==> config.mk <==
export PLATFORM = asap7
export DESIGN_NAME = axi_lite_write_slave
export DESIGN_NICKNAME = d
export VERILOG_FILES = /design/src/rtl/axi_lite_pkg.sv /design/src/rtl/wstrb_merge.sv /design/src/rtl/axi_lite_write_slave.sv
export SDC_FILE = /design/constraint.sdc
export NUM_CORES = 1
export LEC_CHECK = 0
export BUFFER_PORTS_ARGS = -buffer_cell BUFx2_ASAP7_75t_R
export CAP_MARGIN = 20
export CELL_PAD_IN_SITES_DETAIL_PLACEMENT = 1
export CELL_PAD_IN_SITES_GLOBAL_PLACEMENT = 2
export CORE_MARGIN = 1
export CORE_UTILIZATION = 38
export CORNER = WC
export CTS_CLUSTER_SIZE = 30
export DETAILED_ROUTE_END_ITERATION = 10
export PLACE_DENSITY_LB_ADDON = 0.1
export SYNTH_ARGS = -nofsm -noshare
export SYNTH_HDL_FRONTEND = slang
export SYNTH_SLANG_ARGS = --single-unit
==> constraint.sdc <==
# times in ps, capacitances in fF
create_clock -name ACLK -period 580 [get_ports ACLK]
set_input_delay 0 -clock ACLK [delete_from_list [all_inputs] [get_ports ACLK]]
set_output_delay 0 -clock ACLK [all_outputs]
set_load 10 [all_outputs]
==> src/rtl/axi_lite_pkg.sv <==
// Shared definitions for the AXI4-Lite write slave.
// Contents: BRESP encodings and the write-path FSM state type.
package axi_lite_pkg;

  localparam logic [1:0] RESP_OKAY   = 2'b00;
  localparam logic [1:0] RESP_SLVERR = 2'b10;
  localparam logic [1:0] RESP_DECERR = 2'b11;

  typedef enum logic [1:0] {
    IDLE      = 2'd0,
    HAVE_ADDR = 2'd1,
    HAVE_DATA = 2'd2,
    RESP      = 2'd3
  } state_e;

endpackage

==> src/rtl/wstrb_merge.sv <==
// Byte-lane merge of a 32-bit write into an existing word.
// Ports:
//   old_i    - current register contents
//   new_i    - incoming write data
//   strb_i   - byte strobes, bit i selects new_i[8i+7:8i]
//   merged_o - resulting word
module wstrb_merge (
  input  logic [31:0] old_i,
  input  logic [31:0] new_i,
  input  logic [3:0]  strb_i,
  output logic [31:0] merged_o
);

  for (genvar i = 0; i < 4; i++) begin : g_lane
    assign merged_o[8*i +: 8] = strb_i[i] ? new_i[8*i +: 8] : old_i[8*i +: 8];
  end

endmodule

==> src/rtl/axi_lite_write_slave.sv <==
// AXI4-Lite write-path responder with a bank of NUM_REGS 32-bit registers.
// AW and W may arrive in either order or together; one transaction at a time.
// Ports:
//   ACLK, ARESETn           - clock, async active-low reset
//   AWADDR/AWVALID/AWREADY  - write address channel
//   WDATA/WSTRB/WVALID/WREADY - write data channel
//   BRESP/BVALID/BREADY     - write response channel
//   reg_q                   - register bank, register k at [32k+31:32k]
//   wr_pulse                - one-cycle pulse on the register written
// Build option: AXI_LITE_WSLV_DECERR_EN makes out-of-range writes answer
// DECERR; otherwise they answer OKAY and are dropped.
//
// state     | meaning
// ----------+---------------------------------------------
// IDLE      | waiting for AW and/or W
// HAVE_ADDR | address latched, waiting for W
// HAVE_DATA | data/strobe latched, waiting for AW
// RESP      | write committed, BVALID high until BREADY
module axi_lite_write_slave
  import axi_lite_pkg::*;
#(
  parameter int ADDR_WIDTH = 32,
  parameter int NUM_REGS   = 8
) (
  input  logic                     ACLK,
  input  logic                     ARESETn,
  input  logic [ADDR_WIDTH-1:0]    AWADDR,
  input  logic                     AWVALID,
  output logic                     AWREADY,
  input  logic [31:0]              WDATA,
  input  logic [3:0]               WSTRB,
  input  logic                     WVALID,
  output logic                     WREADY,
  output logic [1:0]               BRESP,
  output logic                     BVALID,
  input  logic                     BREADY,
  output logic [NUM_REGS*32-1:0]   reg_q,
  output logic [NUM_REGS-1:0]      wr_pulse
);

  localparam int IDXW = $clog2(NUM_REGS);

`ifdef AXI_LITE_WSLV_DECERR_EN
  localparam logic [1:0] OOR_RESP = RESP_DECERR;
`else
  localparam logic [1:0] OOR_RESP = RESP_OKAY;
`endif

  state_e                  state_q, state_d;
  logic                    awready_q, wready_q;
  logic [ADDR_WIDTH-1:0]   addr_q;
  logic [31:0]             data_q;
  logic [3:0]              strb_q;
  logic [NUM_REGS*32-1:0]  regs_q;
  logic [NUM_REGS-1:0]     wr_pulse_q;
  logic [1:0]              bresp_q;

  logic                    aw_hs, w_hs, commit;
  logic [ADDR_WIDTH-1:0]   c_addr;
  logic [31:0]             c_data, merged;
  logic [3:0]              c_strb;
  logic [IDXW-1:0]         idx;
  logic                    in_range;

  assign aw_hs = AWVALID & awready_q;
  assign w_hs  = WVALID & wready_q;

  always_ff @(posedge ACLK or negedge ARESETn) begin
    if (!ARESETn) state_q <= IDLE;
    else          state_q <= state_d;
  end

  // Commit operands come from the live bus or from whichever half was latched.
  always_comb begin
    state_d = state_q;
    commit  = 1'b0;
    c_addr  = AWADDR;
    c_data  = WDATA;
    c_strb  = WSTRB;
    case (state_q)
      IDLE: begin
        if (aw_hs && w_hs) begin
          commit  = 1'b1;
          state_d = RESP;
        end else if (aw_hs) begin
          state_d = HAVE_ADDR;
        end else if (w_hs) begin
          state_d = HAVE_DATA;
        end
      end
      HAVE_ADDR: begin
        c_addr = addr_q;
        if (w_hs) begin
          commit  = 1'b1;
          state_d = RESP;
        end
      end
      HAVE_DATA: begin
        c_data = data_q;
        c_strb = strb_q;
        if (aw_hs) begin
          commit  = 1'b1;
          state_d = RESP;
        end
      end
      RESP: begin
        if (BREADY) state_d = IDLE;
      end
      default: state_d = IDLE;
    endcase
  end

  assign idx      = c_addr[2 +: IDXW];
  assign in_range = (c_addr >> (2 + IDXW)) == '0;

  wstrb_merge u_merge (
    .old_i    (regs_q[32*int'(idx) +: 32]),
    .new_i    (c_data),
    .strb_i   (c_strb),
    .merged_o (merged)
  );

  // Readies are registered from the next state so they stay low in reset
  // and come up on the first edge after reset release.
  always_ff @(posedge ACLK or negedge ARESETn) begin
    if (!ARESETn) begin
      awready_q  <= 1'b0;
      wready_q   <= 1'b0;
      addr_q     <= '0;
      data_q     <= '0;
      strb_q     <= '0;
      regs_q     <= '0;
      wr_pulse_q <= '0;
      bresp_q    <= RESP_OKAY;
    end else begin
      awready_q  <= (state_d == IDLE) || (state_d == HAVE_DATA);
      wready_q   <= (state_d == IDLE) || (state_d == HAVE_ADDR);
      wr_pulse_q <= '0;
      if (state_q == IDLE && aw_hs && !w_hs) addr_q <= AWADDR;
      if (state_q == IDLE && w_hs && !aw_hs) begin
        data_q <= WDATA;
        strb_q <= WSTRB;
      end
      if (commit) begin
        if (in_range) begin
          regs_q[32*int'(idx) +: 32] <= merged;
          wr_pulse_q                 <= NUM_REGS'(1) << idx;
          bresp_q                    <= RESP_OKAY;
        end else begin
          bresp_q <= OOR_RESP;
        end
      end
    end
  end

  assign AWREADY  = awready_q;
  assign WREADY   = wready_q;
  assign BVALID   = (state_q == RESP);
  assign BRESP    = bresp_q;
  assign reg_q    = regs_q;
  assign wr_pulse = wr_pulse_q;

endmodule
=== Word-level counts from Yosys, hierarchy flattened ===
Cells that the tools add are included.

* Order comparisons: 0
* Equality and inequality tests: 5
* Multipliers: 0
* Multiplexer cells: 21
* Shifts and indexed selects: 4
* Reduce and logical (&&, ||, !) cells: 13
* Add/sub/neg operators: 1
* Bitwise gates (word level): 2
* Divide/modulo/power cells: 0

{| class="wikitable"
|+ Operators by type and width
! cell !! number
|-
| bitwise mux 256 bit || 1
|-
| variable shift 32 x 33 -> 256 bit, first input constant || 1
|-
| variable part select 256 x 9 -> 32 bit || 1
|-
| variable part select 32 x 33 -> 256 bit || 1
|-
| 2-to-1 mux 32 bit || 2
|-
| 2-to-1 mux 8 bit || 6
|-
| negation 8 -> 33 bit || 1
|-
| zero test 32 bit || 1
|-
| 2-to-1 mux 2 bit || 6
|-
| one-hot mux 2 bit (4 select lines) || 1
|-
| << shifter 1 x 3 -> 8 bit, first input constant || 1
|-
| == test 2 bit, second input constant || 3
|-
| logical AND 1 bit || 5
|-
| == test 2 x 1 -> 1 bit, second input constant || 2
|-
| zero test 2 bit || 2
|-
| 2-to-1 mux 4 bit || 1
|-
| 2-to-1 mux 1 bit || 3
|-
| one-hot mux 1 bit (3 select lines) || 1
|-
| AND 1 bit || 2
|-
| zero test 1 bit || 2
|-
| logical OR 1 bit || 2
|-
| AND reduction 2 bit || 1
|}

* Memory bits (read-only): 0
* Bits in registers: 336
* Input bits: 73
* Latch bits: 0
* Logic and storage cells: 54
* Memory bits (writable): 0
* Memories: 0
* Output and inout port bits: 269

=== Logic depth before layout (Yosys ltp) ===
Gate-level depths: netlist of run 1.

* Depth after elaboration: 7
* Mapped depth: 10
* Mapped depth without buffers: 6

=== Modules after synthesis ===
A second synthesis of run 1 with hierarchy kept.

* Cells, all modules: 1,877
* Area total of the unflattened synthesis: 264.656 um^2

{| class="wikitable"
|+ Modules (own cells, without submodules)
! module !! cells an instance !! sequential area each (um^2) !! area each (um^2) !! instances
|-
| axi_lite_write_slave || 1,809 || 126.613 || 258.358 || 1
|-
| wstrb_merge || 68 || 0.000 || 6.299 || 1
|}

=== Least setup slack after synthesis of run 1 ===
No wires, ideal clock.

* Path kind: reg2reg
* Start point: reg wready_q (netlist: WREADY)
* End point: reg regs_q[103] (netlist: reg_q[103])
* Cell stages (with the launch flop): 10
* Buffers on the path: 3
* Data arrival time: 528.7 ps
* Library setup time: 35.4 ps
* Data required time: 544.6 ps
* Path slack: 15.9 ps
* Period minus slack after synthesis: 564.1 ps
* Cell sequence: DFFASRHQNx1 INVx1 AOI21x1 OR3x1 BUFx2 OR5x1 BUFx6f BUFx4f NOR2x1 AO22x2

* Longest elaborated chain between the ends: 5
* Elaborated cells between the ends (all ways): 6
* Those cells by class: mux: 3; bitwise: 1; reduce/logical: 2

{| class="wikitable"
|+ Ends and longest elaborated chain
! element !! line !! text
|-
| start: declaration || axi_lite_write_slave.sv:50 || <nowiki>logic awready_q, wready_q;</nowiki>
|-
| start signal: assignment || axi_lite_write_slave.sv:137 || <nowiki>wready_q <= (state_d == IDLE) || (state_d == HAVE_ADDR);</nowiki>
|-
| AND 1 bit (*) || axi_lite_write_slave.sv:66 || <nowiki>assign w_hs = WVALID & wready_q;</nowiki>
|-
| logical AND 1 bit || axi_lite_write_slave.sv:82 || <nowiki>if (aw_hs && w_hs) begin</nowiki>
|-
| 2-to-1 mux 1 bit || axi_lite_write_slave.sv:82 ||
|-
| one-hot mux 1 bit (3 select lines) (*) || axi_lite_write_slave.sv:80 || <nowiki>case (state_q)</nowiki>
|-
| AND reduction 2 bit (no source line) (*) || -- ||
|-
| end signal: indexed assignment || axi_lite_write_slave.sv:146 || <nowiki>regs_q[32*int'(idx) +: 32] <= merged;</nowiki>
|-
| end: declaration || axi_lite_write_slave.sv:54 || <nowiki>logic [NUM_REGS*32-1:0] regs_q;</nowiki>
|}

Mark *: on every way between the ends. The rest lies on a longest branch, timed or not.
A chain may end at the register's enable or synchronous reset.

=== Worst setup path in the final report of run 1 ===
* Start point: reg state_q[1]
* End point: reg regs_q[129] (netlist: reg_q[129])

* Longest elaborated chain between the ends: 6
* Elaborated cells between the ends (all ways): 18
* Those cells by class: add/sub: 1; eq/ne: 2; shift: 3; mux: 9; reduce/logical: 3

{| class="wikitable"
|+ Ends and longest elaborated chain
! element !! line !! text
|-
| start: declaration || axi_lite_write_slave.sv:49 || <nowiki>state_e state_q, state_d;</nowiki>
|-
| start signal: assignment || axi_lite_write_slave.sv:70 || <nowiki>else state_q <= state_d;</nowiki>
|-
| == test 2 x 1 -> 1 bit || axi_lite_write_slave.sv:80 ||
|-
| 2-to-1 mux 32 bit || axi_lite_write_slave.sv:80 ||
|-
| variable part select 256 x 9 -> 32 bit || axi_lite_write_slave.sv:117 || <nowiki>.old_i (regs_q[32*int'(idx) +: 32]),</nowiki>
|-
| 2-to-1 mux 8 bit || wstrb_merge.sv:15 || <nowiki>assign merged_o[8*i +: 8] = strb_i[i] ? new_i[8*i +: 8] : old_i[8*i +: 8];</nowiki>
|-
| variable part select 32 x 33 -> 256 bit || axi_lite_write_slave.sv:146 ||
|-
| bitwise mux 256 bit || axi_lite_write_slave.sv:146 ||
|}

Parallel ways exist; a longest one is shown, timed or not.

==> flow_summary.toml, run 1 <==
[run_status]
outcome = "complete, but fails checks"
violations = "negative setup slack"

[cts]
cts_tree = "done"
root_buffer = "BUFx8"
postCtsSetupBuffers = 0
numCtsBuffers = 22
cts_buffer_depth = 3
clk_latency_ps = 135
htree_levels = 1
clkSlewWorstSetupHoldPaths_ps = 22
cts.sinks = 334

[power_and_ir_drop]
cellPowerDensity_nw_per_um2 = 4840
ir_worst_vdd_mv = 3.24
p_leak_uw = 4.45

[die]
dieHeight_um = 29.2
num_io_pins = 342
die_x_um = 29.2
core_area_um2 = 732
rows = 100
die_area_um2 = 851
initial_utilization_pct = 38.4

[timing]
skew_ps = 13.4
relSlewSlack_pct = 29.8
tightest_slew_ps = 225
maxSlewViolCount = 0
hold_viol_final = 0
fin_setup_tns_ps = -0.679
setup_ws_ps = -0.432
fmax_mhz = 1720
rsz0062_at_grt = "yes"
period_needed_ps = 580
setup_violations = 2
whs_ps = 6.21
fin_crit_sh_pct = 100

[synthesis]
synth_cell_types = 31
yosysWarnings = 1
yosysSeqAreaShare_pct = 45.1
synth_seq_cells = 334
synthCells = 2073
avgSynthCellArea_um2 = 0.135
syn_area_um2 = 281

[setup_path]
worstPathArrival_ps = 676
required_ps = 675
crit_type = "register to register"
slowest_stage = "DFFASRHQNx1"
startpoint_type = "register"
crit_path_end_kind = "register"
critPathMaxFanout = 29
cp_slowest_stage_delay_ps = 103
crit_chain = "BUFx3, AND4x1, BUFx4f, OA21x2, OR5x1, AO21x1, AO22x2"

[worst_hold_path]
min_path_type = "input pin to async pin"

[global_routing]
grt_max_degree = 73
grt_util_all_layers_pct = 13.6
grt_pass1_wl_um = 14200
first_global_vias = 22000
grt_overflow = 0

[cells_and_area]
fin_util_pct = 48.0
drive_above_1_share_pct = 44.9
final_common_cell = "BUFx2"
area.growth.synth_to_final_pct = 25.2
fin_cells = 3236
antenna_cells = 0
fin_nets = 3045
final_cell_mix = "BUFx2 (676), DFFASRHQNx1 (334), TIEHIx1 (334), NOR2x1 (326), INVx1 (286)"

[place]
dpl.hpwl_um = 6200
portBuffers = 337
gp_congestion = 0.563
post-place-ws_ps = 16.1
placed_cells = 2879

[drt]
drtIter0Drc = 552
drtAntennaViolNets = 0
route.vias.total = 24600
drt_first_pass_iters = 4
finalWirelength_um = 9950
via_per_inst = 7.61
wl_per_cell_um = 3.07
drc_errors = 0

[job]
drv_cap = 0
==> report_power, final <==
part	internal, uW	switching [uW]	total (uW)
Sequential	428	42.4	471
Clock	250	194	445
Combinational	279	501	784
==> worst paths after layout <==
| kind | end | from | slack (ps) | cells past startpoint |
|---|---|---|---|---|
| setup / recovery | reg_q[129] | state_q[1] | -0.4 | 7 |
| min in group ACLK | data_q[23] | WDATA[23] | 7 | 6 |
| hold reg to reg | reg_q[147] | reg_q[147] | 109 | 2 |
| hold / removal | reg_q[88] | ARESETn | 6 | 5 |
| max in group asynchronous | reg_q[108] | ARESETn | 447 | 6 |
| setup reg to reg | reg_q[129] | state_q[1] | -0.4 | 7 |
==> kinds of logic after synthesis <==
logic type / count (synthesis) / synth area share (%)
other: 2 / 0.0312
AOI/OAI and AO/OA: 661 / 25.1
and+or+nand+nor: 602 / 19.7
buffers and inverters: 474 / 10.1
DFF: 334 / 45.1
==> critical path: cells and delay by family, from the launching register on <==
family / cells / cell delay [ps]
DFF: 1 / 103
AOI/OAI and AO/OA: 3 / 171
buffers and inverters: 2 / 130
and+or+nand+nor: 2 / 110
==> layout make-up <==
cell class	instances	area, um2
clock buffers	37	9.00
fillers	5128	380
inverters	288	12.6
multi-input cells	1263	126
flip-flops and latches	334	127
well taps	251	7.32
tie cells	336	14.7
repair buffers	727	55.4
==> registers in the layout (all words and copies together), names as in the netlist <==
register  flops
reg_q       256
data_q       32
addr_q       30
wr_pulse      8
strb_q        4
state_q       2
AWREADY       1
WREADY        1
==> synth_stat cells, drive strengths merged <==
| master | instances | area, um2 |
|---|---|---|
| OR5 | 76 | 8.86 |
| NAND2 | 36 | 3.15 |
| AO22 | 122 | 17.7 |
| NAND3 | 1 | 0.160 |
| AOI21 | 5 | 0.583 |
| AO21 | 237 | 21.1 |
| OR4 | 7 | 0.714 |
| AND3 | 6 | 0.525 |
| TIEHI | 1 | 0.0437 |
| OAI22 | 1 | 0.146 |
| OR3 | 1 | 0.0875 |
| AOI211 | 2 | 0.350 |
| AND4 | 13 | 1.33 |
| BUF | 186 | 15.6 |
| OA211 | 36 | 4.20 |
| AND5 | 1 | 0.117 |
| OA22 | 1 | 0.146 |
| DFFASRHQN | 334 | 127 |
| TIELO | 1 | 0.0437 |
| OA21 | 257 | 26.2 |
| AND2 | 135 | 11.8 |
| INV | 288 | 12.6 |
| NOR2 | 326 | 28.5 |
==> stage by stage <==
| stage | total power [uW] | cell area [um2] |
|---|---|---|
| after floorplan | 1030 | 295 |
| after global placement | 1140 | 319 |
| after detailed placement | 1150 | 319 |
| after CTS | 1680 | 351 |
| after global routing | 1750 | 351 |
| final | 1700 | 351 |
==> routing by layer <==
layer | vias to the layer above | track usage, % | routed length (um)
M6 | 4 | 0.0144 | 0
M7 | - | 0.156 | 12
M5 | 4 | 2.33 | 260
M3 | 1829 | 27.4 | 4750
M2 | 14200 | 32.7 | 3830
M4 | 266 | 3.78 | 1090
M1 | 8318 | - | -
==> what timing repair did <==
action,4_1_cts,5_1_grt
endpoints found under the hold margin,430,0
endpoints found under the setup margin,0,109
hold buffers,320,0
(Power assumes the default switching activity.)
==> run 2: changes to the inputs <==
--- a/config.mk
+++ b/config.mk
@@ -10,7 +10,7 @@
 export CELL_PAD_IN_SITES_DETAIL_PLACEMENT = 1
 export CELL_PAD_IN_SITES_GLOBAL_PLACEMENT = 2
 export CORE_MARGIN = 1
-export CORE_UTILIZATION = 38
+export CORE_UTILIZATION = 28
 export CORNER = WC
 export CTS_CLUSTER_SIZE = 30
 export DETAILED_ROUTE_END_ITERATION = 10
==> flow_summary.toml, run 2 (synthesis gave the netlist of run 1 again) <==
[run_status]
outcome = "completed"

[place]
dpl.hpwl_um = 6920
placed_cells = 2924
placed_area_um2 = 321
portBuffers = 337
gp_congestion = 0.561
post-place-ws_ps = 9.06

[cells_and_area]
area.growth.synth_to_final_pct = 26.8
fin_cells = 3307
fill_cells = 6040
fin_nets = 3072
drive_above_1_share_pct = 45.7
antenna_cells = 0
fin_util_pct = 36.0
final_cell_mix = "BUFx2 (699), DFFASRHQNx1 (334), TIEHIx1 (334), NOR2x1 (326), INVx1 (286)"
final_common_cell = "BUFx2"
largest_reg_flops = 256
final_area_um2 = 356

[drt]
wl_per_cell_um = 3.22
route.vias.total = 24400
drtIter0Drc = 437
drc_errors = 0
drt_first_pass_iters = 6
drtAntennaViolNets = 0
finalWirelength_um = 10700
via_per_inst = 7.37

[die]
num_io_pins = 342
initial_utilization_pct = 28.4
die_x_um = 33.7
rows = 116
core_area_um2 = 989
dieHeight_um = 33.7
die_area_um2 = 1130

[worst_hold_path]
whs_path_depth = 6
min_path_type = "input pin to register"

[timing]
setup_violations = 0
fmax_mhz = 1740
rsz0062_at_grt = "yes"
maxSlewViolCount = 0
setup_ws_ps = 6.22
period_needed_ps = 574
fin_crit_sh_pct = 98.9
skew_ps = 17.4
relSlewSlack_pct = 32.7
tightest_slew_ps = 215
hold_viol_final = 0

[power_and_ir_drop]
p_clk_share_pct = 27.6
power.switching_uw = 763
ir_worst_vdd_mv = 2.29
internal_power_uw = 978
power.share.sequential_pct = 26.8
cellPowerDensity_nw_per_um2 = 4910
switching_share_pct = 43.7
p_comb_share_pct = 45.6
p_leak_uw = 4.51

[setup_path]
worstPathArrival_ps = 675
required_ps = 681
crit_path_end_kind = "register"
crit_type = "register to register"
reg2regPathDepth = 8
startpoint_type = "register"
cp_slowest_stage_delay_ps = 100
critPathMaxFanout = 20
slowest_stage = "DFFASRHQNx1"
crit_chain = "INVx2, AND4x1, OAI22x1, BUFx2, OR5x1, BUFx6f, NOR2x1, AO22x2"

[global_routing]
grt_pass1_wl_um = 14900
grt_util_all_layers_pct = 10.9
first_global_vias = 21800
grt_overflow = 0
grt_max_degree = 63

[cts]
cts.sinks = 334
cts_tree = "done"
root_buffer = "BUFx8"
cts_buffer_depth = 3
clkSlewWorstSetupHoldPaths_ps = 23
htree_levels = 1
clk_latency_ps = 143
numCtsBuffers = 24

[job]
drv_cap = 0
run 2: cell count changes in the layout (fill, tap and decap cells not counted), moves of 4 or more:
| cell | delta |
|---|---|
| BUFx5 | -10 |
| INVx3 | +4 |
| AO21x1 | -7 |
| BUFx2 | +23 |
| AO21x2 | +7 |
| BUFx6f | +7 |
run 2: stage by stage:
| step | hold slack (ps) | TNS (ps) | total power [uW] |
|---|---|---|---|
| after floorplan | -28.2 | 0 | 1030 |
| after global placement | 25.5 | 0 | 1160 |
| after detailed placement | 22.0 | 0 | 1170 |
| after CTS | 0.0769 | 0 | 1740 |
| after global routing | 0.835 | -27.9 | 1810 |
| final | 4.54 | 0 | 1750 |
run 2: what timing repair did:
| action | 4_1_cts | 5_1_grt |
|---|---|---|
| hold buffers | 337 | 0 |
| setup buffers | 0 | 3 |
| endpoints found under the hold margin | 527 | 0 |
| pin swaps | 0 | 1 |
| setup endpoints to repair | 9 | 159 |
run 2: worst paths after layout:
path | startpoint | to | slack [ps]
min in group asynchronous | ARESETn | reg_q[152] | 25
max in group asynchronous | ARESETn | reg_q[165] | 364
setup / recovery | state_q[0] | reg_q[172] | 6
setup reg to reg | state_q[0] | reg_q[172] | 6
hold reg to reg | reg_q[164] | reg_q[164] | 108
hold / removal | WDATA[19] | data_q[19] | 5
run 2: critical path, delay by kind of cell (launching register included):
kind            cells  cell delay, ps
compound gates      2              83
buf+inv             3             159
flops               1             100
simple gates        3             169
run 2: layout make-up:
| cell class | count | area [um2] | share of cell area (%) |
|---|---|---|---|
| Clock buffer | 34 | 9.14 | 2.57 |
| Timing Repair Buffer | 752 | 57.6 | 16.2 |
| Clock inverter | 9 | 0.787 | 0.221 |
| Tap cell | 291 | 8.49 | 2.38 |
| Inverter | 288 | 12.6 | 3.55 |
| Multi-Input combinational cell | 1263 | 126 | 35.4 |
| Tie cell | 336 | 14.7 | 4.13 |
| Sequential cell | 334 | 127 | 35.6 |
run 2: power by group through the flow:
stage                     Clock, uW  Sequential, uW  Combinational [uW]
after global routing            507             472                 833
after floorplan                   0             471                 563
after detailed placement          0             475                 692
final                           482             468                 796
after CTS                       488             468                 787
after global placement            0             475                 687
run 2: layer usage:
layer  vias up  GRT usage (%)  routed length (um)
M7           -              0                   0
M6           0         0.0972                  10
M5           2           1.50                 232
M4         232           3.12                 867
M3        1413           21.6                4990
M2       14400           26.9                4550
M1        8376              -                   -
==> run 3: changes to the inputs <==
--- a/config.mk
+++ b/config.mk
@@ -5,6 +5,7 @@
 export SDC_FILE = /design/constraint.sdc
 export NUM_CORES = 1
 export LEC_CHECK = 0
+export ABC_AREA = 1
 export BUFFER_PORTS_ARGS = -buffer_cell BUFx2_ASAP7_75t_R
 export CAP_MARGIN = 20
 export CELL_PAD_IN_SITES_DETAIL_PLACEMENT = 1
==> constraint.sdc (replaced) <==
# times in ps, capacitances in fF
create_clock -name ACLK -period 580 [get_ports ACLK]
set_input_delay 0 -clock ACLK [delete_from_list [all_inputs] [get_ports ACLK]]
set_output_delay 0 -clock ACLK [all_outputs]
set_load 0.5 [all_outputs]
==> flow_summary.toml, run 3 <==
[run_status]
outcome = "completed"

[place]
portBuffers = 337
gp_congestion = 0.583
placed_cells = 3147
dpl.hpwl_um = 8320
placed_area_um2 = 359

[power_and_ir_drop]
p_comb_share_pct = 57.5
total_power_uw = 2250
internal_power_uw = 1160
cellPowerDensity_nw_per_um2 = 5640
p_leak_uw = 4.67
power.switching_uw = 1080
p_clk_share_pct = 21.2
power.share.sequential_pct = 21.2
switching_share_pct = 48.1
ir_worst_vdd_mv = 2.77

[timing]
fmax_mhz = 1770
rsz0062_at_grt = "yes"
maxSlewViolCount = 0
fin_setup_tns_ps = 0
hold_viol_final = 0
period_needed_ps = 564
relSlewSlack_pct = 25.5
setup_violations = 0
tightest_slew_ps = 238
fin_crit_sh_pct = 97.2
skew_ps = 15.0

[die]
die_x_um = 35.2
rows = 122
core_area_um2 = 1090
die_area_um2 = 1240
initial_utilization_pct = 28.2
num_io_pins = 342
dieHeight_um = 35.2

[drt]
drt_first_pass_iters = 4
drtIter0Drc = 319
drc_errors = 0
finalWirelength_um = 11500
via_per_inst = 7.22
drtAntennaViolNets = 0
route.vias.total = 25700
wl_per_cell_um = 3.22

[synthesis]
synthXorXnorAreaFrac_pct = 0
synth_comb_area_leader = "compound AO/OA/AOI/OAI gates"
avgSynthCellArea_um2 = 0.143
async_reset_ff_share_pct = 100
yosys.area_share.simple_pct = 12.7
netlist_top_cells_count = "OAI21x1 (708), DFFASRHQNx1 (334), INVx1 (282)"
synth_top_area_share_pct = 41.1
synth_cell_types = 31
synth_fa_ha_area_share_pct = 0
synthCells = 2156
yosysWarnings = 1
yosysSeqAreaShare_pct = 41.1
synth_area_leaders = "DFFASRHQNx1 (41%), OAI21x1 (27%), NOR2x1 (7.0%)"
synthFlopType = "DFFASRHQNx1"
syn_area_um2 = 308
synth_compound_area_share_pct = 36.0
yosys.area.top_type = "DFFASRHQNx1"
synth_seq_cells = 334
synth.most_common_cell = "OAI21x1"

[cells_and_area]
fin_util_pct = 36.5
final_cell_mix = "BUFx2 (723), OAI21x1 (708), DFFASRHQNx1 (334), TIEHIx1 (334), INVx1 (281)"
fin_cells = 3557
drive_above_1_share_pct = 31.0
antenna_cells = 0
fill_cells = 6544
fin_nets = 3307
final_area_um2 = 398
final_common_cell = "BUFx2"
area.growth.synth_to_final_pct = 29.5
largest_reg_flops = 256

[cts]
clk_latency_ps = 141
clkSlewWorstSetupHoldPaths_ps = 22
cts_tree = "done"
cts.sinks = 334
htree_levels = 1
cts_buffer_depth = 3
root_buffer = "BUFx8"
numCtsBuffers = 24

[setup_path]
crit_type = "register to register"
r2r-start = "state_q[1]"
startpoint_type = "register"
worstPathArrival_ps = 663
reg2reg_slack_ps = 16
startpoint = "state_q[1]"
critPathMaxFanout = 8
required_ps = 680
crit_path_end_kind = "register"

[global_routing]
first_global_vias = 23500
grt_overflow = 0
grt_util_all_layers_pct = 11.0
grt_max_degree = 59
grt_pass1_wl_um = 16200

[worst_hold_path]
min-delay-start = "WDATA[11]"
min_path_type = "input pin to register"

[job]
drv_cap = 0
## run 3: changes by cell type in the layout (fill, tap and decap cells not counted), moves of 35 or more
cell / previous run / this run
OA211x2: 36 / 0
AO22x2: 116 / 0
BUFx6f: 20 / 104
NAND3x1: 1 / 36
OA21x2: 257 / 3
AOI21x1: 5 / 164
AO21x2: 36 / 0
NOR2x1: 326 / 243
OAI21x1: 0 / 708
AO21x1: 201 / 100
AND2x2: 135 / 37
OR5x1: 76 / 0
## run 3: path summary, 6_finish.rpt
| path | end | cells past startpoint |
|---|---|---|
| max in group asynchronous | addr_q[13] | 7 |
| max | reg_q[65] | 12 |
| min reg2reg | reg_q[216] | 3 |
| max reg2reg | reg_q[65] | 12 |
| min | data_q[11] | 6 |
| min in group asynchronous | data_q[19] | 6 |
## run 3: cells by family after synthesis
logic type,count (synthesis)
flops,334
other cells,2
buf+inv,463
simple gates,382
compound gates,975
## run 3: critical path, stage by stage, from the launching register on
cell and delay (ps):
DFFASRHQNx1 110, BUFx6f 46, INVx4 21, OAI21x1 24, OAI21x1 23, BUFx6f 39, BUFx6f 34, NOR2x1 35
BUFx2 55, AOI21x1 21, AOI21x1 23, AOI21x1 56, OAI21x1 29
## run 3: final cells by class
type	instances	area, um2	area share [%]
clock buffers	40	9.42	2.36
clock inverters	3	0.496	0.124
inverters	294	13.3	3.33
multi-input cells	1357	150	37.7
flip-flops and latches	334	127	31.8
well taps	306	8.92	2.24
tie cells	336	14.7	3.69
repair buffers	887	75.0	18.8
## run 3: power groups by stage
stage               Sequential [uW]  Combinational, uW  Clock (uW)
floorplan                       480                798           0
global placement                485               1130           0
detailed placement              487               1130           0
CTS                             478               1250         485
global route                    482               1350         504
finish                          478               1290         477
## run 3: per-stage QoR
| stage | hold WS [ps] | setup slack, ps |
|---|---|---|
| after detailed placement | 30.8 | -18.1 |
| after floorplan | -28.2 | 47.9 |
| final | 6.14 | 16.4 |
| after CTS | 0.955 | 0.0569 |
| after global placement | 31.5 | -16.7 |
| after global routing | -0.211 | -2.28 |
## run 3: routing by layer
layer  wire length [um]  vias up  share of wire (%)  global-route usage (%)
M1                    -     8863                  -                       -
M2                 4800    15300                 42                    26.9
M3                 5650     1295                 49                    23.0
M4                  758      229                6.6                    2.13
M5                  243        2                2.1                    1.50
M6                    0        2                  0                       0
M7                    5        -              0.044                       0
## run 3: what timing repair did
action                                  CTS  global route
endpoints found under the setup margin  235           231
cloned                                    1             0
hold buffers                            340             1
endpoints found under the hold margin   403             1
pin swaps                                 5             4
setup buffers                             9            16
